===== config.mk =====
export PLATFORM = ihp-sg13g2
export DESIGN_NAME = pc_fetch
export DESIGN_NICKNAME = d
export VERILOG_FILES = /design/src/rtl/pc_fetch_pkg.sv /design/src/rtl/pc_skid_buf.sv /design/src/rtl/pc_fetch.sv
export SDC_FILE = /design/constraint.sdc
export NUM_CORES = 1
export LEC_CHECK = 0
export BUFFER_PORTS_ARGS = -buffer_cell sg13g2_buf_4
export CORE_MARGIN = 20
export CORE_UTILIZATION = 40
export DETAILED_ROUTE_END_ITERATION = 12
export MAX_ROUTING_LAYER = Metal4
export SETUP_SLACK_MARGIN = 0.2
export SLEW_MARGIN = 20
export SYNTH_ARGS = -nofsm -noshare
export SYNTH_HDL_FRONTEND = slang
export SYNTH_SLANG_ARGS = --single-unit

===== constraint.sdc =====
create_clock -name clk -period 3.8 [get_ports clk]
set_input_delay 0 -clock clk [delete_from_list [all_inputs] [get_ports clk]]
set_output_delay 0 -clock clk [all_outputs]
set_load 0.05 [all_outputs]

===== src/rtl/pc_fetch_pkg.sv =====
// Shared constants for the instruction-fetch front end: control polarities and
// fetch FSM state encodings, also used by the jump/flush controller.
package pc_fetch_pkg;

  localparam logic RST_ENABLE    = 1'b1;
  localparam logic PC_JUMP       = 1'b1;
  localparam logic CLEAR_ENABLE  = 1'b1;
  localparam logic CLEAR_DISABLE = 1'b0;

  localparam logic [1:0] S_RUN   = 2'd0;
  localparam logic [1:0] S_DRAIN = 2'd1;
  localparam logic [1:0] S_FULL  = 2'd2;

endpackage


===== src/rtl/pc_skid_buf.sv =====
// One-entry {inst, pc} holding buffer that catches an instruction returned by
// memory while the decode stage is stalled.
module pc_skid_buf
  import pc_fetch_pkg::*;
#(
  parameter int ADDR_W = 16,
  parameter int INST_W = 16
) (
  input  logic              clk,
  input  logic              rst,
  input  logic              load,
  input  logic              unload,
  input  logic              flush,
  input  logic [INST_W-1:0] in_inst,
  input  logic [ADDR_W-1:0] in_pc,
  output logic              full,
  output logic [INST_W-1:0] out_inst,
  output logic [ADDR_W-1:0] out_pc
);

  always_ff @(posedge clk) begin
    if (rst == RST_ENABLE || flush == CLEAR_ENABLE) begin
      full <= 1'b0;
    end else if (load) begin
      full <= 1'b1;
    end else if (unload) begin
      full <= 1'b0;
    end
  end

  // NOTE: the payload has no reset; it is only ever read while full=1, so
  // leaving it unreset saves reset fan-out without changing behaviour.
  always_ff @(posedge clk) begin
    if (load) begin
      out_inst <= in_inst;
      out_pc   <= in_pc;
    end
  end

endmodule


===== src/rtl/pc_fetch.sv =====
// Instruction-fetch front end: owns the PC, talks to instruction memory, hands
// one instruction per cycle to IF/ID, and handles redirects from execute.
module pc_fetch
  import pc_fetch_pkg::*;
#(
  parameter int                ADDR_W   = 16,
  parameter int                INST_W   = 16,
  parameter logic [ADDR_W-1:0] RESET_PC = '0
) (
  input  logic              clk,
  input  logic              rst,
  input  logic              stall,
  input  logic              jump_req,
  input  logic [ADDR_W-1:0] jump_target,
  output logic              imem_req,
  output logic [ADDR_W-1:0] imem_addr,
  input  logic              imem_ack,
  input  logic [INST_W-1:0] imem_rdata,
  output logic              inst_valid,
  output logic [INST_W-1:0] inst,
  output logic [ADDR_W-1:0] inst_pc,
  output logic              pc_jump_en
);

  logic [1:0]        state;
  logic [ADDR_W-1:0] pc;
  logic [ADDR_W-1:0] stale_pc;
  logic [ADDR_W-1:0] redir_pc;

  logic              in_reset;
  logic              ack;
  logic              buf_load;
  logic              buf_unload;
  logic              buf_flush;
  logic              buf_full;
  logic [INST_W-1:0] buf_inst;
  logic [ADDR_W-1:0] buf_pc;

  assign in_reset   = (rst == RST_ENABLE);
  assign imem_req   = !in_reset && (state != S_FULL);
  assign imem_addr  = (state == S_DRAIN) ? stale_pc : pc;
  assign ack        = imem_ack && imem_req;
  assign pc_jump_en = (jump_req && !in_reset) ? PC_JUMP : ~PC_JUMP;

  // A redirect always wins over stall, so the buffer only moves on quiet cycles.
  assign buf_load   = !in_reset && !jump_req && (state == S_RUN) && ack && stall;
  assign buf_unload = !in_reset && !jump_req && buf_full && !stall;
  assign buf_flush  = jump_req ? CLEAR_ENABLE : CLEAR_DISABLE;

  pc_skid_buf #(
    .ADDR_W (ADDR_W),
    .INST_W (INST_W)
  ) u_skid (
    .clk      (clk),
    .rst      (rst),
    .load     (buf_load),
    .unload   (buf_unload),
    .flush    (buf_flush),
    .in_inst  (imem_rdata),
    .in_pc    (pc),
    .full     (buf_full),
    .out_inst (buf_inst),
    .out_pc   (buf_pc)
  );

  // NOTE: all state here uses non-blocking assignments so every register
  // samples pre-edge values, independent of statement order.
  always_ff @(posedge clk) begin
    if (in_reset) begin
      state      <= S_RUN;
      pc         <= RESET_PC;
      stale_pc   <= '0;
      redir_pc   <= '0;
      inst_valid <= 1'b0;
      inst       <= '0;
      inst_pc    <= '0;
    end else if (jump_req) begin
      inst_valid <= 1'b0;
      case (state)
        S_DRAIN: begin
          redir_pc <= jump_target;
          if (ack) begin
            pc    <= jump_target;
            state <= S_RUN;
          end
        end
        S_FULL: begin
          pc    <= jump_target;
          state <= S_RUN;
        end
        default: begin
          // An unacked request must stay on the bus, so retire it before jumping.
          if (ack) begin
            pc    <= jump_target;
            state <= S_RUN;
          end else begin
            stale_pc <= pc;
            redir_pc <= jump_target;
            state    <= S_DRAIN;
          end
        end
      endcase
    end else begin
      case (state)
        S_RUN: begin
          if (ack) begin
            pc <= pc + 1'b1;
            if (stall) begin
              state <= S_FULL;
            end else begin
              inst       <= imem_rdata;
              inst_pc    <= pc;
              inst_valid <= 1'b1;
            end
          end else if (!stall) begin
            inst_valid <= 1'b0;
          end
        end
        S_FULL: begin
          if (!stall) begin
            inst       <= buf_inst;
            inst_pc    <= buf_pc;
            inst_valid <= 1'b1;
            state      <= S_RUN;
          end
        end
        S_DRAIN: begin
          if (!stall) begin
            inst_valid <= 1'b0;
          end
          if (ack) begin
            pc    <= redir_pc;
            state <= S_RUN;
          end
        end
        default: state <= S_RUN;
      endcase
    end
  end

endmodule


==> flow_metrics.py, run 1 <==
metrics = {
    "worst_hold_path": {
        "hp-class": "in -> reg",
    },
    "final_layout": {
        "multiInputGateArea_sq_um": 4700,
        "regArea_sq_um": 5630,
        "area_delta_synth_final_pct": 37.6,
        "antenna_cells": 0,
        "nNetsFinal": 994,
        "stdcell_area_sq_um": 15200,
        "final_util_pct": 56.3,
        "drive_gt1_share_pct": 15.1,
        "n_fill_cell": 1498,
    },
    "detailed_routing": {
        "via_per_inst": 5.37,
        "ant_nets": 0,
        "wl_metal3_mm": 10.3,
        "drt_iter0_markers": 214,
        "drcViolationCount": 0,
        "route.layer.metal2.wl_mm": 11.9,
        "wl_per_cell_microns": 23.3,
        "wirelength_mm": 22.6,
        "route.metal4.wl_microns": 487,
        "drtPass1Iterations": 4,
        "vias": 5194,
    },
    "timing": {
        "slew_viol_final": 0,
        "max_slew_margin_pct": 86.1,
        "finalCritPeriodShare_pct": 53.7,
        "finalHoldViolCount": 0,
        "rsz0062_at_grt": "no",
        "fin_ws_ns": 1.76,
        "min_period_ns": 2.04,
        "setup_viol": 0,
        "setup_tns_ns": 0,
        "worstMarginPinSlew_ns": 0.350,
        "drv_fanout": 1,
        "fmax_ghz": 0.490,
        "finClkSkew_ns": 0.0158,
    },
    "pwr": {
        "power_leakage_nw": 841,
        "pwr_density_cell_nw_per_um2": 256,
        "ir_drop_mv": 3.72,
    },
    "global_routing": {
        "grt_first_pass_wirelength_mm": 35.7,
        "grt.busiest_layer": "Metal2",
        "grt_usage_pct": 10.1,
        "metal3_usage_pct": 11.9,
        "grt_util_metal4_pct": 0,
        "first_global_vias": 5471,
        "grt_max_degree": 17,
        "overflow": 0,
        "grtUsagemetal2_pct": 18.0,
        "antenna_found_initial": 0,
    },
    "placed_design": {
        "dpl-instance-area_sq_um": 13000,
        "post-place-ws_ns": 2.10,
        "hpwl_mm": 16.9,
        "gp_congestion": 0.609,
        "io_buffers": 87,
    },
    "logic_synthesis": {
        "synthFlopType": "dfrbpq_1",
        "syn_avg_cell_area_sq_um": 16.9,
        "seq_area_frac_synth_pct": 51.0,
        "ys_types": 37,
        "synth-seq-cells": 115,
        "yosysWarnings": 1,
        "netlist_area_sq_um": 11100,
        "synth_area_leaders": "dfrbpq_1 51%, mux2_1 10%, nand2_1 6.7%",
        "synth_top_area_share_pct": 51.0,
        "synth_cells": 656,
        "yosys.area.top_type": "dfrbpq_1",
    },
    "clock_network": {
        "tritoncts": "done",
        "cts_setup_buffers": 0,
        "root_buffer": "buf_8",
        "cts.sinks": 115,
        "clkLatencyLatePin_ns": 0.37,
        "ctsLongestPathBuffers": 3,
        "numCtsBuffers": 49,
        "path_clk_slew_ns": 0.02,
        "htree_levels": 5,
    },
    "critical_path": {
        "arrival_ns": 2.04,
        "worstPathRequired_ns": 3.80,
        "worstPathMaxFanout": 8,
        "cp-end-kind": "output pin",
        "crit_type": "reg -> out",
        "start_kind": "flip-flop",
    },
    "floorplan": {
        "tap-cell-count": 0,
        "initial_core_util_pct": 41.0,
        "dieArea_sq_um": 42500,
        "row_count": 43,
        "num_io_pins": 88,
        "coreArea_sq_um": 27000,
        "die_h_microns": 206,
        "die_w_microns": 206,
    },
    "outcome": {
        "violations": "fanout limit",
        "status": "finished with violations",
    },
    "job": {
        "maxCapViolCount": 0,
    },
}
## registers in the layout, indices dropped and copies added (netlist names)
name	count
inst	16
inst_pc	16
inst_valid	1
pc	16
redir_pc	16
stale_pc	16
state	2
u_skid.out_inst	16
u_skid.out_pc	16
## report_power, final
| part | internal (mW) | switching (mW) | total, mW |
|---|---|---|---|
| Combinational | 0.151 | 0.176 | 0.327 |
| Clock | 1.26 | 0.499 | 1.76 |
| Sequential | 1.77 | 0.0366 | 1.81 |
| Total | 3.18 | 0.712 | 3.89 |
## synth_stat cells, types with 2 or more instances
master,number
nor4_2,2
buf_16,2
nand2b_1,6
buf_8,4
a22oi_1,7
a21o_1,5
nand4_1,9
or3_1,2
dfrbpq_1,115
inv_1,13
xnor2_1,2
buf_2,15
mux2_1,62
a221oi_1,8
nand3_1,9
a21oi_1,53
buf_4,6
o21ai_1,47
mux2_2,3
nor4_1,3
and2_1,6
xor2_1,2
buf_1,33
nand2_1,102
nor2b_1,9
nor2_1,77
nor3_1,44
## kinds of logic (layout without fill, tap and decap cells)
| logic type | count (synthesis) | count (layout) | synth area share, % |
|---|---|---|---|
| AO/OA/AOI/OAI | 121 | 121 | 10.6 |
| other | 1 | 115 | 0.0657 |
| buffers and inverters | 73 | 271 | 6.50 |
| AND/OR/NAND/NOR | 277 | 277 | 20.6 |
| XOR/XNOR | 4 | 4 | 0.525 |
| flip-flops | 115 | 115 | 51.0 |
| multiplexers | 65 | 65 | 10.7 |
## layout make-up
cell class / instances / area share (%)
inverter: 13 / 0.465
timing repair buffer: 196 / 15.8
multi-input combinational: 467 / 30.9
clock buffer: 49 / 9.89
tie: 115 / 5.49
clock inverter: 13 / 0.465
sequential: 115 / 37.0
## routing by layer
metal | vias up | part of all wire, %
Metal1 | 2828 | -
Metal2 | 2281 | 52
Metal3 | 85 | 45
Metal4 | 0 | 2.2
Metal5 | - | 0
## critical path, cell delays in order, from the launching register on
cell and delay [ns]:
dfrbpq_1 0.19, buf_1 0.17, nor2b_1 0.28, buf_1 0.20, buf_1 0.19, buf_1 0.18, buf_1 0.17, mux2_1 0.19
buf_4 0.11
## per-stage QoR
step | power, mW | hold WS, ns | std cells
after floorplan | 2.03 | 0.0587 | 770
after global placement | 2.12 | 0.169 | 868
after detailed placement | 2.12 | 0.168 | 868
after CTS | 3.91 | 0.00413 | 968
after global routing | 4.01 | 0.0372 | 968
final | 3.89 | 0.0265 | 968
## placed cells by master (no fill, tap or decap)
cell type and n:
buf_16 16, a21o_1 5, dfrbpq_1 115, a221oi_1 8, mux2_1 62, dlygate4sd3_1 38
nor3_2 1, mux2_2 3, nor2_2 1, nand4_1 9, inv_1 26, buf_1 71
nor2_1 77, xnor2_1 2, and4_1 1, buf_8 33, nor2b_2 1, nor4_2 2
tiehi 115, a21oi_1 53, and4_2 1, and2_1 6, nand3b_1 1, nand3_1 9
or2_1 1, and3_1 1, a21oi_2 1, a22oi_1 7, nor2b_1 9, nand2_1 102
nor3_1 44, nand2b_1 6, o21ai_1 47, or3_1 2, nor4_1 3, buf_4 87
xor2_1 2
## worst paths after layout
| kind | from | endpoint | slack, ns | cells after the start |
|---|---|---|---|---|
| max | state[0]$_SDFFE_PP0P_ | imem_addr[7] | 1.76 | 8 |
| min | jump_req | stale_pc[4]$_SDFFE_PP0P_ | 0.03 | 5 |
| max reg2reg | state[1]$_SDFFE_PP0P_ | inst_pc[10]$_SDFFE_PP0P_ | 2.09 | 9 |
| min reg2reg | u_skid.out_pc[14]$_DFFE_PP_ | u_skid.out_pc[14]$_DFFE_PP_ | 0.28 | 2 |
## repair_timing
action | 4_1_cts | 5_1_grt
endpoints found under the hold margin | 71 | 0
hold buffers | 38 | 0
resized for setup | 0 | 0
No activity file was read; power rests on OpenSTA's default activity.
==> run 2: changes to the inputs <==
ABC_AREA = 1   (was default)
clock period = 2.07 ns   (was 3.8 ns; I/O delays follow)
==> flow_metrics.py, run 2 <==
metrics = {
    "detailed_routing": {
        "drcViolationCount": 0,
        "drtPass1Iterations": 4,
        "drt_iter0_markers": 239,
        "wirelength_mm": 20.7,
        "wl_per_cell_microns": 20.9,
        "ant_nets": 0,
        "via_per_inst": 5.25,
        "vias": 5188,
    },
    "critical_path": {
        "crit_slowest_cell": "dlygate4sd3_1",
        "crit_chain": "inv_2, nor2_2, nor2_1, nand2_1, inv_1, nor2_2, nor2_1, nor2_2, inv_2, a221oi_1, dlygate4sd3_1",
        "slowest_delay_ns": 0.40,
        "worstPathMaxFanout": 8,
        "cpMostUsedCell": "nor2_2",
        "arrival_ns": 1.96,
        "cp_top_family": "buffers and inverters",
        "crit_type": "reg -> reg",
        "cp-end-kind": "flip-flop",
        "worstPathRequired_ns": 2.32,
        "start_kind": "flip-flop",
        "cp_num_buf_inv": 4,
    },
    "logic_synthesis": {
        "synth_area_leaders": "dfrbpq_1 54%, a21oi_1 11%, o21ai_1 11%",
        "synth_common_cells": "130 x a21oi_1, 121 x o21ai_1, 115 x dfrbpq_1",
        "synthFlopType": "dfrbpq_1",
        "synth.most_common_cell": "a21oi_1",
        "netlist_area_sq_um": 10400,
        "yosysWarnings": 1,
        "seq_area_frac_synth_pct": 54.0,
        "synth_top_area_share_pct": 54.0,
        "synth_cells": 669,
        "synth-seq-cells": 115,
        "syn_avg_cell_area_sq_um": 15.6,
        "yosys.area.top_type": "dfrbpq_1",
        "ys_types": 27,
    },
    "final_layout": {
        "area_delta_synth_final_pct": 41.0,
        "nNetsFinal": 1015,
        "final_util_pct": 57.5,
        "most-common-layout-cells": "130 x a21oi_1, 121 x o21ai_1, 115 x dfrbpq_1, 115 x tiehi, 87 x buf_4",
        "drive_gt1_share_pct": 16.8,
        "final_common_cell": "a21oi_1",
        "antenna_cells": 0,
    },
    "clock_network": {
        "cts.sinks": 115,
        "htree_levels": 5,
        "path_clk_slew_ns": 0.02,
        "tritoncts": "done",
        "root_buffer": "buf_8",
        "clkLatencyLatePin_ns": 0.37,
        "cts_setup_buffers": 0,
        "numCtsBuffers": 49,
        "ctsLongestPathBuffers": 3,
    },
    "timing": {
        "finalHoldViolCount": 0,
        "rsz0062_at_grt": "no",
        "fmax_ghz": 0.584,
        "finalCritPeriodShare_pct": 82.8,
        "fin_ws_ns": 0.357,
        "setup_tns_ns": 0,
        "max_slew_margin_pct": 87.9,
        "min_period_ns": 1.71,
        "setup_viol": 0,
        "slew_viol_final": 0,
        "finClkSkew_ns": 0.00345,
        "drv_fanout": 1,
        "worstMarginPinSlew_ns": 0.305,
    },
    "job": {
        "maxCapViolCount": 0,
    },
    "global_routing": {
        "grt_first_pass_wirelength_mm": 32.8,
        "grt_usage_pct": 9.71,
        "overflow": 0,
        "antenna_found_initial": 0,
        "first_global_vias": 5427,
        "grt_max_degree": 17,
    },
    "placed_design": {
        "hpwl_mm": 15.9,
        "gp_congestion": 0.602,
        "post-place-ws_ns": 0.436,
        "io_buffers": 87,
    },
    "floorplan": {
        "coreArea_sq_um": 25600,
        "die_h_microns": 202,
        "dieArea_sq_um": 40600,
        "row_count": 42,
        "tap-cell-count": 0,
        "initial_core_util_pct": 40.8,
        "die_w_microns": 202,
        "num_io_pins": 88,
    },
    "pwr": {
        "ir_drop_mv": 9.39,
        "pwr_density_cell_nw_per_um2": 489,
        "total_power_mw": 7.19,
        "power_leakage_nw": 779,
    },
    "outcome": {
        "violations": "fanout limit",
        "status": "finished with violations",
    },
    "worst_hold_path": {
        "hp-class": "in -> reg",
    },
}
==> run 2: changes by cell type in the layout (fill, tap and decap cells not counted), moves of 27 or more <==
cell | before | now
a21oi_1 | 53 | 130
nor3_1 | 44 | 2
nor2_1 | 77 | 50
nand2_1 | 102 | 66
o21ai_1 | 47 | 121
inv_1 | 26 | 82
mux2_1 | 62 | 0
==> run 2: cell families after synthesis <==
| family | count (synthesis) | share of synthesized area (%) |
|---|---|---|
| buffers and inverters | 128 | 9.08 |
| DFF | 115 | 54.0 |
| xor gates and xnor gates | 4 | 0.556 |
| AOI/OAI and AO/OA | 271 | 24.6 |
| other | 1 | 0.0696 |
| and+or+nand+nor | 150 | 11.7 |
==> run 2: final timing paths <==
path                            startpoint                  endpoint  slack (ns)  cells after the start
setup / recovery     state[1]$_SDFFE_PP0P_  redir_pc[4]$_SDFFE_PP0P_        0.36                     11
hold / removal              jump_target[5]  redir_pc[5]$_SDFFE_PP0P_        0.19                      4
setup reg to reg     state[1]$_SDFFE_PP0P_  redir_pc[4]$_SDFFE_PP0P_        0.36                     11
hold reg to reg   stale_pc[2]$_SDFFE_PP0P_  stale_pc[2]$_SDFFE_PP0P_        0.28                      2
==> run 2: area by class of cell <==
type                    count  area, sq um
repair buffers            195         2390
clock buffers              49         1500
multi-input cells         425         3850
flip-flops and latches    115         5630
tie cells                 115          835
clock inverters            13         70.8
inverters                  77          437
fillers                  1431        10900
==> run 2: repair_timing <==
item,CTS,global route
resized for setup,0,1
hold endpoints to repair,67,0
hold buffers,37,0
setup endpoints to repair,0,1
==> run 2: where the power goes <==
| part | internal (mW) | switching, mW |
|---|---|---|
| combinational | 0.251 | 0.390 |
| clock | 2.30 | 0.886 |
| sequential | 3.29 | 0.0752 |
| total | 5.84 | 1.35 |
==> run 2: metrics by stage <==
stage	instance area, sq um	instances	hold WS (ns)
after floorplan	11300	783	0.0995
after global placement	12500	890	0.171
after detailed placement	12500	890	0.174
after CTS	14700	989	0.177
after global routing	14700	989	0.186
final	14700	989	0.187
==> run 2: worst min-delay path, stage by stage <==
cell and delay (ns):
dlygate4sd3_1 0.36, buf_4 0.08, inv_1 0.03, a21oi_1 0.04
==> run 2: per-layer routing <==
layer	routed length (microns)	share of wire [%]	GRT usage, %	vias up
Metal4	432	2.1	0	0
Metal2	10500	51	16.6	2261
Metal1	-	-	-	2863
Metal3	9750	47	11.9	64
Metal5	0	0	-	-
==> run 3: changes to the inputs <==
clock period = 1.6 ns   (was 2.07 ns; I/O delays follow)
==> flow_metrics.py, run 3 (same netlist as run 2, synthesis figures left out) <==
metrics = {
    "floorplan": {
        "coreArea_sq_um": 25600,
        "initial_core_util_pct": 40.8,
        "tap-cell-count": 0,
        "die_h_microns": 202,
        "die_w_microns": 202,
        "dieArea_sq_um": 40600,
        "row_count": 42,
        "num_io_pins": 88,
    },
    "global_routing": {
        "grt_max_degree": 17,
        "first_global_vias": 5740,
        "overflow": 0,
        "grt_first_pass_wirelength_mm": 35.0,
        "antenna_found_initial": 0,
        "grt_usage_pct": 10.4,
    },
    "critical_path": {
        "worstPathRequired_ns": 1.83,
        "cp_top_family": "buffers and inverters",
        "cp_num_buf_inv": 12,
        "arrival_ns": 1.80,
        "crit_type": "reg -> reg",
        "start_kind": "flip-flop",
        "crit_chain": "nand2_2, buf_1, buf_1, buf_1, buf_1, buf_1, buf_1, buf_1, buf_1, buf_1, buf_1, buf_1, buf_2, nand2_2, nand3_1, nand2_1, o21ai_1, a21oi_1",
        "cp-end-kind": "flip-flop",
        "worstPathMaxFanout": 2,
        "reg2reg_from": "pc[0]$_SDFFE_PP0P_",
        "setup.worst_path.start": "pc[0]$_SDFFE_PP0P_",
        "cpMostUsedCell": "buf_1",
        "crit_slowest_cell": "dfrbpq_2",
        "slowest_delay_ns": 0.19,
    },
    "detailed_routing": {
        "drt_iter0_markers": 254,
        "drtPass1Iterations": 4,
        "route.metal4.wl_microns": 533,
        "wl_per_cell_microns": 21.5,
        "route.layer.metal2.wl_mm": 11.8,
        "wl_metal3_mm": 10.1,
        "wirelength_mm": 22.4,
        "via_per_inst": 5.24,
        "ant_nets": 0,
        "drcViolationCount": 0,
        "vias": 5445,
    },
    "clock_network": {
        "root_buffer": "buf_8",
        "numCtsBuffers": 49,
        "htree_levels": 5,
        "path_clk_slew_ns": 0.02,
        "clkLatencyLatePin_ns": 0.37,
        "cts.sinks": 115,
        "tritoncts": "done",
        "ctsLongestPathBuffers": 3,
    },
    "pwr": {
        "pwr_density_cell_nw_per_um2": 611,
        "power_leakage_nw": 759,
        "ir_drop_mv": 10.9,
    },
    "job": {
        "maxCapViolCount": 0,
    },
    "final_layout": {
        "n_fill_cell": 1348,
        "most-common-layout-cells": "129 x a21oi_1, 121 x o21ai_1, 115 x tiehi",
        "final_util_pct": 60.1,
        "nNetsFinal": 1065,
        "antenna_cells": 0,
        "final_common_cell": "a21oi_1",
        "drive_gt1_share_pct": 20.1,
        "stdcell_area_sq_um": 15400,
        "area_delta_synth_final_pct": 47.4,
    },
    "placed_design": {
        "hpwl_mm": 15.8,
        "io_buffers": 87,
        "gp_congestion": 0.601,
        "dpl-instance-area_sq_um": 12700,
        "post-place-ws_ns": 0.105,
    },
    "outcome": {
        "violations": "fanout limit",
        "status": "finished with violations",
    },
    "timing": {
        "finClkSkew_ns": 0.00637,
        "setup_viol": 0,
        "fin_ws_ns": 0.0356,
        "worstMarginPinSlew_ns": 0.219,
        "rsz0062_at_grt": "yes",
        "min_period_ns": 1.56,
        "max_slew_margin_pct": 91.3,
        "setup_tns_ns": 0,
        "fmax_ghz": 0.639,
        "finalHoldViolCount": 0,
        "finalCritPeriodShare_pct": 97.8,
        "hold_slack_ns": 0.169,
        "slew_viol_final": 0,
        "drv_fanout": 1,
    },
    "worst_hold_path": {
        "hp-class": "in -> reg",
        "min-delay-start": "rst",
    },
}
==> run 3: cell count changes in the layout (fill, tap and decap cells not counted), moves of 4 or more <==
cell | before | now
buf_1 | 67 | 91
buf_2 | 4 | 12
buf_4 | 87 | 95
buf_8 | 33 | 44
dfrbpq_1 | 115 | 109
dfrbpq_2 | 0 | 6
nand2_1 | 66 | 61
nand2_2 | 4 | 9
nor2_1 | 50 | 46
nor2_2 | 4 | 8
==> run 3: path summary, 6_finish.rpt <==
| path | depth (start not counted) | end | slack [ns] |
|---|---|---|---|
| worst max register to register | 18 | pc[2]$_SDFFE_PP0P_ | 0.04 |
| worst max-delay path | 18 | pc[2]$_SDFFE_PP0P_ | 0.04 |
| worst min-delay path | 3 | pc[1]$_SDFFE_PP0P_ | 0.17 |
| worst min register to register | 2 | stale_pc[12]$_SDFFE_PP0P_ | 0.28 |
==> run 3: metrics by stage <==
| stage | total power, mW | instances |
|---|---|---|
| floorplan | 4.87 | 783 |
| global placement | 5.14 | 900 |
| detailed placement | 5.16 | 900 |
| CTS | 9.40 | 1030 |
| global route | 9.71 | 1039 |
| finish | 9.39 | 1039 |
==> run 3: timing repair <==
item,in CTS,in global routing
setup endpoints to repair,20,92
resized for setup,21,29
hold endpoints to repair,67,0
hold buffers,36,0
pin swaps,12,11
setup buffers,32,9
==> run 3: area by class of cell <==
type | instances | area (sq um) | share of cell area, %
Timing Repair Buffer | 245 | 3000 | 19.5
Clock inverter | 13 | 70.8 | 0.460
Inverter | 77 | 445 | 2.89
Multi-Input combinational cell | 425 | 3880 | 25.3
Tie cell | 115 | 835 | 5.43
Clock buffer | 49 | 1500 | 9.78
Sequential cell | 115 | 5640 | 36.7
==> run 3: report_power, final <==
part | total [mW] | internal [mW] | switching, mW
registers | 4.35 | 4.26 | 0.0958
logic | 0.890 | 0.364 | 0.525
clock network | 4.15 | 2.98 | 1.17
total | 9.39 | 7.60 | 1.79
==> run 3: worst min-delay path: stages <==
cell           delay (ns)
dlygate4sd3_1        0.35
buf_4                0.12
a21oi_2              0.03
==> run 3: metal layers <==
layer / share of wire, % / global-route usage [%] / up-vias
Metal1: - / - / 2965
Metal2: 53 / 17.8 / 2384
Metal3: 45 / 12.5 / 96
Metal4: 2.4 / 0.199 / 0
Metal5: 0 / - / -
